[config.mk]
export PLATFORM = ihp-sg13g2
export DESIGN_NAME = idma_2d_midend
export DESIGN_NICKNAME = d
export VERILOG_FILES = /design/src/rtl/idma_2d_midend.sv
export SDC_FILE = /design/constraint.sdc
export NUM_CORES = 1
export LEC_CHECK = 0
export ABC_AREA = 1
export ABC_CLOCK_PERIOD_IN_PS = 4100
export CELL_PAD_IN_SITES_DETAIL_PLACEMENT = 0
export CELL_PAD_IN_SITES_GLOBAL_PLACEMENT = 1
export CORE_MARGIN = 18
export CORE_UTILIZATION = 45
export CTS_BUF_LIST = sg13g2_buf_4
export DETAILED_ROUTE_END_ITERATION = 7
export DONT_BUFFER_PORTS = 1
export GPL_ROUTABILITY_DRIVEN = 0
export PLACE_DENSITY = 0.91
export SLEW_MARGIN = 0
export SYNTH_ARGS = -nofsm -noshare
export SYNTH_HDL_FRONTEND = slang
export SYNTH_SLANG_ARGS = --single-unit
[constraint.sdc]
create_clock -name clk_i -period 4.1 [get_ports clk_i]
set_input_delay 0.41 -clock clk_i [delete_from_list [all_inputs] [get_ports clk_i]]
set_output_delay 0.41 -clock clk_i [all_outputs]
set_load 0.005 [all_outputs]
[src/rtl/idma_2d_midend.sv]
// 2D iDMA mid-end: splits one strided 2D descriptor into a sequence of 1D backend requests
// and folds the backend responses into a single 2D completion. Optional: IDMA_2D_ERR_ABORT_EN.
module idma_2d_midend #(
    parameter int unsigned AddrWidth  = 32,
    parameter int unsigned TFLenWidth = 32,
    parameter int unsigned RepWidth   = 16,
    parameter int unsigned AxiIdWidth = 1
) (
    input  logic                  clk_i,
    input  logic                  rst_i,
    // 2D descriptor
    input  logic                  nd_req_valid_i,
    output logic                  nd_req_ready_o,
    input  logic [TFLenWidth-1:0] nd_length_i,
    input  logic [AddrWidth-1:0]  nd_src_addr_i,
    input  logic [AddrWidth-1:0]  nd_dst_addr_i,
    input  logic [AddrWidth-1:0]  nd_src_stride_i,
    input  logic [AddrWidth-1:0]  nd_dst_stride_i,
    input  logic [RepWidth-1:0]   nd_reps_i,
    input  logic [AxiIdWidth-1:0] nd_axi_id_i,
    // 1D backend request
    output logic                  burst_req_valid_o,
    input  logic                  burst_req_ready_i,
    output logic [TFLenWidth-1:0] burst_length_o,
    output logic [AddrWidth-1:0]  burst_src_addr_o,
    output logic [AddrWidth-1:0]  burst_dst_addr_o,
    output logic [AxiIdWidth-1:0] burst_axi_id_o,
    output logic                  burst_last_o,
    // 1D backend response
    input  logic                  burst_rsp_valid_i,
    output logic                  burst_rsp_ready_o,
    input  logic                  burst_rsp_error_i,
    // 2D completion
    output logic                  nd_rsp_valid_o,
    input  logic                  nd_rsp_ready_i,
    output logic                  nd_rsp_error_o,
    output logic                  busy_o
);

    typedef enum logic [1:0] {StIdle, StIssue, StWait, StResp} state_e;

    state_e                state_q;
    logic [TFLenWidth-1:0] length_q;
    logic [AddrWidth-1:0]  cur_src_q;
    logic [AddrWidth-1:0]  cur_dst_q;
    logic [AddrWidth-1:0]  src_stride_q;
    logic [AddrWidth-1:0]  dst_stride_q;
    logic [AxiIdWidth-1:0] axi_id_q;
    logic [RepWidth-1:0]   remaining_q;
    logic [RepWidth:0]     outstanding_q;
    logic [RepWidth:0]     outstanding_d;
    logic                  err_q;

    logic req_hs;
    logic rsp_hs;
    logic rsp_dec;
    logic abort;

    assign req_hs  = burst_req_valid_o && burst_req_ready_i;
    assign rsp_hs  = burst_rsp_valid_i && burst_rsp_ready_o;
    // A response with nothing outstanding is illegal; never let the counter wrap on it.
    assign rsp_dec = rsp_hs && (outstanding_q != '0);

`ifdef IDMA_2D_ERR_ABORT_EN
    assign abort = rsp_hs && burst_rsp_error_i;
`else
    assign abort = 1'b0;
`endif

    always_comb begin
        outstanding_d = outstanding_q;
        unique case ({req_hs, rsp_dec})
            2'b10:   outstanding_d = outstanding_q + 1'b1;
            2'b01:   outstanding_d = outstanding_q - 1'b1;
            default: outstanding_d = outstanding_q;
        endcase
    end

    always_ff @(posedge clk_i or posedge rst_i) begin
        if (rst_i) begin
            state_q       <= StIdle;
            length_q      <= '0;
            cur_src_q     <= '0;
            cur_dst_q     <= '0;
            src_stride_q  <= '0;
            dst_stride_q  <= '0;
            axi_id_q      <= '0;
            remaining_q   <= '0;
            outstanding_q <= '0;
            err_q         <= 1'b0;
        end else begin
            outstanding_q <= outstanding_d;
            if (rsp_hs) begin
                err_q <= err_q | burst_rsp_error_i;
            end
            unique case (state_q)
                StIdle: begin
                    if (nd_req_valid_i) begin
                        length_q      <= nd_length_i;
                        cur_src_q     <= nd_src_addr_i;
                        cur_dst_q     <= nd_dst_addr_i;
                        src_stride_q  <= nd_src_stride_i;
                        dst_stride_q  <= nd_dst_stride_i;
                        axi_id_q      <= nd_axi_id_i;
                        // Zero repetitions still moves one row.
                        remaining_q   <= (nd_reps_i == '0) ? RepWidth'(1) : nd_reps_i;
                        outstanding_q <= '0;
                        err_q         <= 1'b0;
                        state_q       <= StIssue;
                    end
                end
                StIssue: begin
                    if (req_hs) begin
                        cur_src_q   <= cur_src_q + src_stride_q;
                        cur_dst_q   <= cur_dst_q + dst_stride_q;
                        remaining_q <= remaining_q - 1'b1;
                    end
                    if (abort || (req_hs && remaining_q == RepWidth'(1))) begin
                        state_q <= StWait;
                    end
                end
                StWait: begin
                    if (outstanding_d == '0) begin
                        state_q <= StResp;
                    end
                end
                StResp: begin
                    if (nd_rsp_ready_i) begin
                        state_q <= StIdle;
                    end
                end
                default: state_q <= StIdle;
            endcase
        end
    end

    assign nd_req_ready_o    = (state_q == StIdle);
    assign burst_req_valid_o = (state_q == StIssue);
    assign burst_length_o    = length_q;
    assign burst_src_addr_o  = cur_src_q;
    assign burst_dst_addr_o  = cur_dst_q;
    assign burst_axi_id_o    = axi_id_q;
    assign burst_last_o      = (state_q == StIssue) && (remaining_q == RepWidth'(1));
    assign burst_rsp_ready_o = (state_q == StIssue) || (state_q == StWait);
    assign nd_rsp_valid_o    = (state_q == StResp);
    assign nd_rsp_error_o    = (state_q == StResp) && err_q;
    assign busy_o            = (state_q != StIdle);

`ifndef SYNTHESIS
    rsp_without_outstanding: assert property (
        @(posedge clk_i) disable iff (rst_i) rsp_hs |-> (outstanding_q != '0)
    );
`endif

endmodule

Yosys cells after proc, flatten, opt, wreduce, memory -nomap -nowiden
Cells that the tools add are included.
{"block": "op_classes", "addsub": 5, "eq_ne": 11, "muxes": 21, "n_bitwise": 1, "reduce_logical": 16}
{"operator": "two-way mux 32 bit", "n": 4}
{"operator": "one-hot mux 32 bit (2 select lines)", "n": 2}
{"operator": "adder 32 bit", "n": 2}
{"operator": "two-way mux 16 bit", "n": 3}
{"operator": "two-way mux 17 bit", "n": 2}
{"operator": "one-hot mux 17 bit (2 select lines)", "n": 1}
{"operator": "one-hot mux 16 bit (2 select lines)", "n": 1}
{"operator": "adder 17 x 1 -> 17 bit (second input constant)", "n": 1}
{"operator": "logical NOT 17 bit", "n": 1}
{"operator": "nonzero test 17 bit", "n": 1}
{"operator": "subtractor 17 x 1 -> 17 bit (second input constant)", "n": 1}
{"operator": "== test 16 x 1 -> 1 bit (second input constant)", "n": 1}
{"operator": "logical NOT 16 bit", "n": 1}
{"operator": "subtractor 16 x 1 -> 16 bit (second input constant)", "n": 1}
{"operator": "two-way mux 2 bit", "n": 4}
{"operator": "one-hot mux 2 bit (4 select lines)", "n": 1}
{"operator": "== test 2 bit (second input constant)", "n": 3}
{"operator": "logical AND 1 bit", "n": 6}
{"operator": "!= test 2 x 1 -> 1 bit (second input constant)", "n": 3}
{"operator": "== test 2 x 1 -> 1 bit (second input constant)", "n": 2}
{"operator": "!= test 2 bit (second input constant)", "n": 2}
{"operator": "AND reduction 4 bit", "n": 1}
{"operator": "nonzero test 2 bit", "n": 2}
{"operator": "two-way mux 1 bit", "n": 3}
{"operator": "5 further kinds", "n": 5}
{"block": "word_totals", "register_bits": 197, "inputBits": 184, "out_inout_bits": 104, "word_cells": 64}

Longest topological paths before layout
Gate-level depths: netlist of run 1.
{"block": "logic_depth", "depth_word": 9, "mapped_depth": 36, "mapped_depth_nobuf": 36}

Worst setup path after synthesis of run 1
No wires, ideal clock.
{"block": "synth_path", "kind": "input to register", "start": "input port burst_rsp_valid_i", "end": "register state_q[0]", "setup_time_ns": 0.128, "arrival_time_ns": 2.162, "slack_ns": 1.811, "stages": 28, "path_buffers": 1, "path_cell_list": "nor2b_2 > nand2_2 > nor2b_2 > buf_8 > xnor2_1 > nor2_2 > a21oi_2 > nor2_2 > nand2_2 > nand2_2 > nand3_1 > nand2_2 > o21ai_1 > nor2b_2 > nand2b_2 > nand2_2 > nand2_2 > nand2_2 > inv_2 > nand2b_2 > nand3_1 > nand2_2 > nand2_2 > o21ai_1 > nand3_1 > nor2_1 > nand3_1 > a22oi_1"}
{"block": "synth_via", "elab_chain_cells": 7, "word_cells_on_any_way": 8, "cone_classes": "eq/ne (3); mux (1); reduce/logical (4)"}
{"element": "from (decl)", "line_no": "30", "text": "input logic burst_rsp_valid_i,"}
{"element": "logical AND 1 bit (*)", "line_no": "60", "text": "assign rsp_hs = burst_rsp_valid_i && burst_rsp_ready_o;"}
{"element": "logical AND 1 bit (*)", "line_no": "62", "text": "assign rsp_dec = rsp_hs && (outstanding_q != '0);"}
{"element": "== test 2 x 1 -> 1 bit or == test 2 bit (tied branches)", "line_no": "72", "text": "unique case ({req_hs, rsp_dec})"}
{"element": "one-hot mux 17 bit (2 select lines) (*)", "line_no": "72"}
{"element": "logical NOT 17 bit (*)", "line_no": "123", "text": "if (outstanding_d == '0) begin"}
{"element": "!= test 2 bit (no line) (*)"}
{"element": "AND reduction 4 bit (no line) (*)"}
{"element": "to (signal assigned)", "line_no": "81", "text": "state_q <= StIdle;"}
{"element": "to (signal assigned)", "line_no": "124", "text": "state_q <= StResp;"}
{"element": "to (signal assigned)", "line_no": "129", "text": "state_q <= StIdle;"}
{"element": "to (decl)", "line_no": "42", "text": "state_e state_q;"}
Mark *: on every way between the ends. The rest lies on a longest branch, timed or not.
A chain may end at the register's enable or synchronous reset.

Worst setup path in the final report of run 1
{"block": "layout_path", "start": "register state_q[0]", "end": "register state_q[0]"}
{"block": "layout_via", "elab_chain_cells": 9, "word_cells_on_any_way": 19, "cone_classes": "eq/ne (9); mux (2); reduce/logical (8)"}
{"element": "from (signal assigned)", "line_no": "81"}
{"element": "from (signal assigned)", "line_no": "109", "text": "state_q <= StIssue;"}
{"element": "from (signal assigned)", "line_no": "119", "text": "state_q <= StWait;"}
{"element": "== test 2 x 1 -> 1 bit or == test 2 bit (tied branches)", "line_no": "96, 138, 144"}
{"element": "logical OR 1 bit", "line_no": "144", "text": "assign burst_rsp_ready_o = (state_q == StIssue) || (state_q == StWait);"}
{"element": "logical AND 1 bit", "line_no": "60"}
{"element": "logical AND 1 bit", "line_no": "62"}
{"element": "== test 2 x 1 -> 1 bit or == test 2 bit (tied branches)", "line_no": "72"}
{"element": "one-hot mux 17 bit (2 select lines)", "line_no": "72"}
{"element": "logical NOT 17 bit", "line_no": "123"}
{"element": "!= test 2 bit (no line)"}
{"element": "AND reduction 4 bit (no line)"}
Several ways; a longest one is shown, not always the timed one.

==> impl_metrics.toml, run 1 <==
[hold_path]
hp-class = "in2reg"

[clock_network]
cts_buffers = 49
cts_sinks = 197
clk_pin_slew_ns = 0.05
cts.root.buffer_cell = "buf_4"
cts_resized = 0
clkLatencyLatePin_ns = 0.40
cts_tree = "done"
htreeDepth = 5
post-cts-setup-buffer-count = 0
holdBufCountCts = 0
ctsLongestPathBuffers = 3

[yosys]
synth_compound_gate_area_share = 0.157
ys_ff_latch = 197
synth_cell_type_count = 34
seq_area_frac_synth = 0.444
synth-xor-area-share = 0.0527
ys_warn_count = 1
syn_avg_cell_area_um2 = 14.2
synthMuxAreaShare = 0.0453
synth_comb_area_leader = "simple AND/OR/NAND/NOR gates"
synth_area_mm2 = 0.0218
synth-simple-area-share = 0.221
syn_nets = 1717
syn_inst = 1533

[layout]
n_antenna_cell = 0
final_nets = 1825
layout-drive-gt1-share = 0.0918
areaGrowthSynthToFinish_pct = 4.59

[routing]
vias = 10100
wl_metal3_um = 21100
metal2_length_um = 24200
drc = 0
drtIter0Drc = 509
wire_per_inst_um = 28.5
wl_metal4_um = 1450
firstDrtPassIters = 5
antenna_left = 0
wl_um = 46800
viasPerCell = 6.17

[timing]
worst_pin_slew_ns = 0.501
setup-tns-final_ns = 0
rsz0062_at_grt = "false"
fmax_mhz = 327
setup_viol = 0
timing.final.crit_period_ns = 3.06
min_period_over_period = 0.746
drv_fanout = 1
layout_setup_ws_ns = 1.04
slew_violations = 0
fin_worst_skew_ns = 0.0181
timing.slew.headroom = 0.800
final_hold_viol_count = 0

[worst_setup_path]
r2r-start = "state_q[0]"
cp-startpoint = "state_q[0]"
crit_required_ns = 4.38
crit_path_end_kind = "flop"
path_max_fanout = 8
ff2ff_setup_slack_ns = 1.04
crit_type = "reg2reg"
cp_data_arrival_time_ns = 3.33
r2r_end = "state_q[0]"
crit_slowest_cell = "dfrbpq_1"
critPathLaunchType = "flop"
max_stage_delay_ns = 0.23
endpoint = "state_q[0]"
crit_path_frequent_cell = "nand2_2"
reg2reg_depth = 32

[die]
tapCellCount = 0
die_area_mm2 = 0.0655
core_mm2 = 0.0473
dieWidth_um = 256
die_y_um = 256
start_util = 0.460
ios = 288
row_count = 57

[power_and_ir_drop]
ir_worst_vdd_v = 0.00805
totalPowerFinal_mw = 9.34
leakage_nw = 1620
power.density_mw_per_mm2 = 411

[grt]
grt_pass1_vias = 10200
grt_overflow_total = 0
grt_pass1_wl_um = 70600
grt_start_max_net_pins = 17
antenna_found_initial = 0
grt_usage = 0.0925

[status]
violations = "max-fanout violations"
status = "complete, but fails checks"

[placement]
place.port_buffers = 0
hpwlAfterDp_um = 38700
preCtsSetupSlack_ns = 1.10

[run]
cap_violations = 0
==> cells in the mapped netlist, drive strengths merged <==
master | n | area [um^2]
nand3 | 42 | 381
xor2 | 51 | 740
nor2b | 13 | 129
nor4 | 7 | 76.2
nand2b | 25 | 265
buf | 57 | 570
nand4 | 5 | 54.4
nand2 | 344 | 2760
and3 | 1 | 12.7
a22oi | 12 | 130
a221oi | 1 | 14.5
nor2 | 131 | 969
nor3 | 10 | 90.7
or2 | 2 | 20.0
o21ai | 197 | 1790
xnor2 | 28 | 406
a21o | 58 | 737
inv | 212 | 1190
a21oi | 81 | 740
and2 | 5 | 45.4
mux2 | 54 | 985
dfrbpq | 197 | 9650
==> cells by family after synthesis <==
| logic type | after synthesis |
|---|---|
| compound gates | 349 |
| xor+xnor | 79 |
| buf+inv | 269 |
| flops | 197 |
| mux | 54 |
| simple gates | 585 |
==> registers in the layout, summed over array words and instances (netlist names) <==
name / cells
outstanding_q: 17
burst_src_addr_o: 32
burst_axi_id_o: 1
src_stride_q: 32
burst_dst_addr_o: 32
dst_stride_q: 32
err_q: 1
remaining_q: 16
burst_length_o: 32
state_q: 2
==> placed cells by master, fill, tap and decap left out <==
cell type and count:
nand2_1 272, inv_1 208, o21ai_1 197, dfrbpq_1 197, nor2_1 126, buf_1 113, a21oi_1 80, nand2_2 72
a21o_1 58, mux2_1 51, xor2_1 51, buf_4 49, nand3_1 42, xnor2_1 28, nand2b_1 18, a22oi_1 12
nor3_1 10, nor2b_1 10, nand2b_2 7, nor4_1 7, inv_4 6, nor2_2 5, nand4_1 5, and2_1 5
mux2_2 3, inv_2 3, nor2b_2 3, or2_2 1, a21oi_2 1, and3_1 1, or2_1 1, a221oi_1 1
buf_2 1
==> metrics by stage <==
| stage | cell area [um^2] | hold WS (ns) | util | instances |
|---|---|---|---|---|
| global placement | 22000 | 0.294 | 0.466 | 1590 |
| floorplan | 21800 | 0.278 | - | 1533 |
| CTS | 22800 | 0.0724 | 0.481 | 1644 |
| finish | 22800 | 0.108 | 0.481 | 1644 |
| detailed placement | 22000 | 0.298 | 0.466 | 1590 |
| global route | 22800 | 0.0402 | 0.481 | 1644 |
==> per-layer routing <==
metal	global-route usage	vias to the layer above	part of all wire
Metal5	0	-	0.00034
Metal2	0.221	4619	0.52
Metal1	-	5310	-
Metal3	0.152	204	0.45
Metal4	0.00404	4	0.031
==> how the worst min path moves through the flow <==
stage	from	to	slack, ns	cells past startpoint
2_1_floorplan	remaining_q[9]	remaining_q[9]	0.28	2
3_3_place_gp	remaining_q[9]	remaining_q[9]	0.29	2
3_5_place_dp	remaining_q[5]	remaining_q[5]	0.30	2
4_1_cts	nd_src_stride_i[25]	src_stride_q[25]	0.07	2
5_1_grt	nd_dst_stride_i[24]	dst_stride_q[24]	0.04	2
6_report	nd_src_stride_i[19]	src_stride_q[19]	0.11	2
==> area by class of cell <==
cell class,count,area (um^2)
timing repair buffer,114,829
fill,2856,24500
clock buffer,49,711
inverter,212,1190
clock inverter,5,27.2
sequential,197,9650
multi-input combinational,1067,10300
==> report_power, final <==
part	switching [mW]	internal, mW	total, mW
combinational	2.36	1.62	3.98
clock	0.471	0.442	0.914
sequential	0.528	3.92	4.45
==> critical path, delay by kind of cell (launching register included) <==
family	cells	cell delay, ns
compound gates	3	0.24
simple gates	24	1.85
flops	1	0.23
buf+inv	5	0.61
Power figures use the tool's default switching activity.
==> run 2: changes to the inputs <==
--- a/config.mk
+++ b/config.mk
@@ -5,8 +5,8 @@
 export SDC_FILE = /design/constraint.sdc
 export NUM_CORES = 1
 export LEC_CHECK = 0
-export ABC_AREA = 1
-export ABC_CLOCK_PERIOD_IN_PS = 4100
+export ABC_AREA = 0
+export ABC_CLOCK_PERIOD_IN_PS = 2800
 export CELL_PAD_IN_SITES_DETAIL_PLACEMENT = 0
 export CELL_PAD_IN_SITES_GLOBAL_PLACEMENT = 1
 export CORE_MARGIN = 18
@@ -15,7 +15,7 @@
 export DETAILED_ROUTE_END_ITERATION = 7
 export DONT_BUFFER_PORTS = 1
 export GPL_ROUTABILITY_DRIVEN = 0
-export PLACE_DENSITY = 0.91
+export PLACE_DENSITY = 0.9
 export SLEW_MARGIN = 0
 export SYNTH_ARGS = -nofsm -noshare
 export SYNTH_HDL_FRONTEND = slang
==> constraint.sdc (replaced) <==
create_clock -name clk_i -period 2.8 [get_ports clk_i]
set_input_delay 0.28 -clock clk_i [delete_from_list [all_inputs] [get_ports clk_i]]
set_output_delay 0.28 -clock clk_i [all_outputs]
set_load 0.005 [all_outputs]
==> run 2 against run 1 <==
The flow still finishes with violations (max-fanout violations). Final cell count up 5.8%. Final area grew 13%. Worst setup slack got worse by 0.64 ns. First-iteration DRC count grew 64%. Via count is 19% higher. Hold slack got worse by 0.075 ns. Non-clock buffer count increased by 152. Clock skew down 0.0010 ns. Sequential power rose by 27%. Fmax rose by 28%. Clock-buffer cell count is the same. Register-to-register slack worse by 0.64 ns. Critical path type unchanged. Critical endpoint is now burst_dst_addr_o[31]. Largest power group unchanged.
==> impl_metrics.toml, run 2 <==
[status]
status = "complete, but fails checks"
violations = "max-fanout violations"

[yosys]
syn_avg_cell_area_um2 = 14.9
ys_ff_latch = 197
synth_cell_type_count = 36
synth.top_cell.area_share = 0.417
seq_area_frac_synth = 0.417
synth_most_common_cell = "o21ai_1"
ys_warn_count = 1
synthTopCellsByCount = "o21ai_1 (226), dfrbpq_1 (197), nor2_1 (121), buf_1 (118), nand2_1 (116)"
ys.flop_type = "dfrbpq_1"
synth_area_mm2 = 0.0232
syn_nets = 1743
syn_inst = 1559
synth_top_area_cell = "dfrbpq_1"
synthTopCellsByArea = "dfrbpq_1 (42%), o21ai_1 (8.8%), mux2_1 (7.2%)"

[die]
die_area_mm2 = 0.0691
core_mm2 = 0.0505
dieWidth_um = 263
ios = 288
row_count = 59
start_util = 0.459
die_y_um = 263
tapCellCount = 0

[placement]
place.port_buffers = 0
place_inst = 1566
hpwlAfterDp_um = 42400

[worst_setup_path]
crit_type = "reg2reg"
ff2ff_setup_slack_ns = 0.41
path_max_fanout = 7
critPathLaunchType = "flop"
crit_required_ns = 3.09
cp_data_arrival_time_ns = 2.68
crit_path_end_kind = "flop"

[timing]
timing.slew.headroom = 0.784
final_hold_viol_count = 0
rsz0062_at_grt = "false"
timing.final.crit_period_ns = 2.39
drv_fanout = 1
fin_worst_skew_ns = 0.0170
min_period_over_period = 0.855
setup_viol = 0
slew_violations = 0
worst_pin_slew_ns = 0.541
fmax_mhz = 418
setup-tns-final_ns = 0

[power_and_ir_drop]
sequentialPowerShare = 0.540
p_clk_frac = 0.131
p_int_mw = 7.05
p_comb_frac = 0.329
ir_worst_vdd_v = 0.00684
swShare = 0.325
switchingPower_mw = 3.39
leakage_nw = 1700
power.density_mw_per_mm2 = 405

[layout]
final_nets = 1921
finalNonFillerCells = 1740
n_antenna_cell = 0
nFillCells = 2857
layout-drive-gt1-share = 0.0420
areaGrowthSynthToFinish_pct = 11.3
final_cell_mix = "o21ai_1 (226), dfrbpq_1 (197), buf_1 (142)"
final_common_cell = "o21ai_1"

[grt]
antenna_found_initial = 0
grt_usage = 0.101
grt_start_max_net_pins = 17
grt_pass1_vias = 11300
grt_pass1_wl_um = 82000
grt_overflow_total = 0

[routing]
drtIter0Drc = 835
wl_um = 55400
vias = 12100
wire_per_inst_um = 31.8
firstDrtPassIters = 5
antenna_left = 0
drc = 0
viasPerCell = 6.94

[clock_network]
cts_resized = 0
cts_buffers = 49
cts_sinks = 197
clk_pin_slew_ns = 0.05
ctsLongestPathBuffers = 3
clkLatencyLatePin_ns = 0.40
htreeDepth = 5
cts_tree = "done"
cts.root.buffer_cell = "buf_4"

[hold_path]
hp-class = "in2reg"

[run]
cap_violations = 0
==> run 2: cell types whose count changed after synthesis, sizes merged, moves of 23 or more <==
cell,previous run,this run
mux2,54,92
or2,2,26
nand2,344,117
a22oi,12,83
nand4,5,28
nand3,42,83
inv,212,87
o21ai,197,226
xnor2,28,57
buf,57,139
a21o,58,29
and2,5,32
==> run 2: final cells by class <==
cell class,count,area (um^2),area share
clock buffers,49,711,0.0276
clock inverters,5,27.2,0.00106
inverters,87,477,0.0185
repair buffers,266,3030,0.118
multi-input cells,1136,11900,0.461
flip-flops and latches,197,9650,0.374
==> run 2: stage by stage <==
step                      total power [mW]  instance area (um^2)  worst slack, ns  utilization  hold WS (ns)
final                                 10.4                 25800            0.406        0.510        0.0327
after global routing                  11.1                 25800            0.185        0.510      0.000166
after CTS                             10.4                 25400            0.409        0.503      0.000643
after detailed placement              8.94                 23100            0.422        0.457         0.298
after global placement                8.79                 23100            0.488        0.457         0.280
after floorplan                       8.27                 23200            0.616            -         0.261
==> run 2: final timing paths <==
kind                                        end           startpoint  cells past startpoint
setup reg to reg           burst_dst_addr_o[31]  burst_dst_addr_o[9]                     13
setup / recovery           burst_dst_addr_o[31]  burst_dst_addr_o[9]                     13
max in group asynchronous      dst_stride_q[11]                rst_i                      5
hold reg to reg                  remaining_q[6]       remaining_q[6]                      2
min in group asynchronous      src_stride_q[29]                rst_i                      2
hold / removal             burst_dst_addr_o[23]    nd_dst_addr_i[23]                      2
==> run 2: power groups by stage <==
stage	logic (mW)	registers [mW]	clock network [mW]
after global routing	3.84	5.76	1.52
final	3.43	5.64	1.37
after global placement	3.12	5.67	0
after detailed placement	3.24	5.70	0
after CTS	3.35	5.65	1.39
after floorplan	3.00	5.27	0
==> run 2: timing repair <==
| action | in CTS | in global routing |
|---|---|---|
| hold endpoints to repair | 96 | 24 |
| hold buffers | 96 | 24 |
| setup buffers | 0 | 0 |
==> run 2: critical path: stages, from the launching register on <==
cell,delay (ns)
dfrbpq_1,0.27
a22oi_1,0.16
o21ai_1,0.08
a221oi_1,0.28
a21oi_2,0.12
a21o_1,0.18
o21ai_1,0.27
a221oi_1,0.15
nor4_1,0.21
a21oi_2,0.08
a21oi_2,0.15
or3_1,0.14
o21ai_1,0.06
a21o_1,0.12
==> run 2: logic make-up (layout without fill, tap and decap cells) <==
family / count (synthesis) / after routing / synth area share
AOI/OAI and AO/OA: 422 / 422 / 0.181
buffers and inverters: 226 / 407 / 0.0702
xor gates and xnor gates: 90 / 90 / 0.0564
and+or+nand+nor: 532 / 532 / 0.204
muxes: 92 / 92 / 0.0720
DFF: 197 / 197 / 0.417
==> run 2: routing by layer <==
metal,wire [um],global-route usage,vias to the layer above
Metal3,24700,0.160,431
Metal1,-,-,5948
Metal4,2660,0.00193,8
Metal5,50,0,-
Metal2,27900,0.251,5695
==> run 3: changes to the inputs <==
--- a/config.mk
+++ b/config.mk
@@ -15,7 +15,7 @@
 export DETAILED_ROUTE_END_ITERATION = 7
 export DONT_BUFFER_PORTS = 1
 export GPL_ROUTABILITY_DRIVEN = 0
-export PLACE_DENSITY = 0.9
+export PLACE_DENSITY_LB_ADDON = 0.25
 export SLEW_MARGIN = 0
 export SYNTH_ARGS = -nofsm -noshare
 export SYNTH_HDL_FRONTEND = slang
==> run 3 against run 2 <==
Power fell by 0.53%. Non-clock buffer count unchanged. Highest routed layer is now Metal4. The flow still finishes with violations (max-fanout violations). Core utilization increased by 0.057 points. Hold slack improved by 0.0034 ns. Final cell count unchanged.
==> impl_metrics.toml, run 3 (same netlist as run 2, synthesis figures left out) <==
[placement]
place.port_buffers = 0
hpwlAfterDp_um = 42700
placed_area_mm2 = 0.0231
preCtsSetupSlack_ns = 0.360

[timing]
timing.final.crit_period_ns = 2.44
final_hold_viol_count = 0
fin_worst_skew_ns = 0.0102
setup-tns-final_ns = 0
min_period_over_period = 0.873
drv_fanout = 1
worst_pin_slew_ns = 0.557
slew_violations = 0
fmax_mhz = 409
rsz0062_at_grt = "false"
timing.slew.headroom = 0.778
setup_viol = 0
layout_setup_ws_ns = 0.356

[grt]
grt_usage = 0.102
antenna_found_initial = 0
grt_overflow_total = 0
grt_pass1_vias = 11700
grt_start_max_net_pins = 17
grt_pass1_wl_um = 82600

[worst_setup_path]
path_max_fanout = 8
endpoint = "state_q[0]"
reg2reg_depth = 13
cp-startpoint = "state_q[1]"
critPathLaunchType = "flop"
crit_path_end_kind = "flop"
r2r-start = "state_q[1]"
ff2ff_setup_slack_ns = 0.36
crit_required_ns = 3.08
crit_type = "reg2reg"
cp_data_arrival_time_ns = 2.72
r2r_end = "state_q[0]"

[hold_path]
min_from = "nd_reps_i[9]"
hp-class = "in2reg"

[layout]
areaGrowthSynthToFinish_pct = 11.4
layout-drive-gt1-share = 0.0425
nFillCells = 2889
final_nets = 1921
final_cell_mix = "o21ai_1 (226), dfrbpq_1 (197), buf_1 (139)"
final_common_cell = "o21ai_1"
fin_util = 0.511
n_antenna_cell = 0
stdcell_area_mm2 = 0.0258

[power_and_ir_drop]
p_clk_frac = 0.131
p_comb_frac = 0.325
swShare = 0.321
p_int_mw = 7.05
leakage_nw = 1690
power.density_mw_per_mm2 = 403
totalPowerFinal_mw = 10.4
ir_worst_vdd_v = 0.00736
switchingPower_mw = 3.34
sequentialPowerShare = 0.544

[routing]
antenna_left = 0
drc = 0
wire_per_inst_um = 31.6
wl_metal3_um = 25900
wl_um = 54900
vias = 11600
highest-signal-layer = "Metal4"
firstDrtPassIters = 4
viasPerCell = 6.66
metal2_length_um = 28100
wl_metal4_um = 938
drtIter0Drc = 658

[die]
tapCellCount = 0
die_area_mm2 = 0.0691
start_util = 0.459
core_mm2 = 0.0505
ios = 288
die_y_um = 263
row_count = 59
dieWidth_um = 263

[run]
cap_violations = 0

[clock_network]
cts_sinks = 197
clk_pin_slew_ns = 0.06
ctsLongestPathBuffers = 3
cts_buffers = 49
clkLatencyLatePin_ns = 0.40
post-cts-setup-buffer-count = 0
htreeDepth = 5
cts_tree = "done"
cts.root.buffer_cell = "buf_4"
cts_resized = 0

[status]
violations = "max-fanout violations"
status = "complete, but fails checks"
## run 3: worst min-delay path by stage
stage | to | slack, ns | cells past startpoint
6_report | remaining_q[9] | 0.04 | 2
5_1_grt | burst_dst_addr_o[29] | 0.0001 | 2
4_1_cts | burst_dst_addr_o[18] | 0.003 | 2
3_5_place_dp | err_q | 0.29 | 2
3_3_place_gp | err_q | 0.27 | 2
2_1_floorplan | err_q | 0.26 | 2
## run 3: power groups by stage
stage	registers [mW]	clock network [mW]	logic (mW)
detailed placement	5.71	0	3.21
global route	5.77	1.53	3.80
global placement	5.70	0	3.16
floorplan	5.27	0	3.00
finish	5.65	1.37	3.38
CTS	5.67	1.41	3.32
## run 3: per-layer routing
metal / vias up / global-route usage
Metal5: - / 0
Metal4: 0 / 0
Metal1: 5957 / -
Metal3: 196 / 0.173
Metal2: 5429 / 0.241
## run 3: worst max-delay path, cell delays in order (launching register included)
cell,delay [ns]
dfrbpq_1,0.29
inv_2,0.07
nand2_1,0.12
inv_1,0.15
a221oi_1,0.39
o21ai_1,0.22
a221oi_1,0.25
nand3_1,0.16
o21ai_1,0.16
mux2_1,0.14
o21ai_1,0.07
and4_1,0.11
a221oi_1,0.14
a21oi_1,0.05
## run 3: area by class of cell
cell class,instances,area [um^2],area share
Multi-Input combinational cell,1136,11900,0.461
Sequential cell,197,9650,0.374
Timing Repair Buffer,266,3060,0.119
Clock buffer,49,711,0.0275
Inverter,87,477,0.0185
Clock inverter,5,27.2,0.00105
## run 3: metrics by stage
step,hold slack (ns),std cells
6_report,0.0361,1740
4_1_cts,0.00280,1720
5_1_grt,0.000149,1740
2_1_floorplan,0.261,1559
3_5_place_dp,0.286,1564
3_3_place_gp,0.271,1564
## run 3: what timing repair did
item / in CTS / in global routing
endpoints found under the setup margin: 0 / 0
hold buffers: 102 / 20
endpoints found under the hold margin: 102 / 20
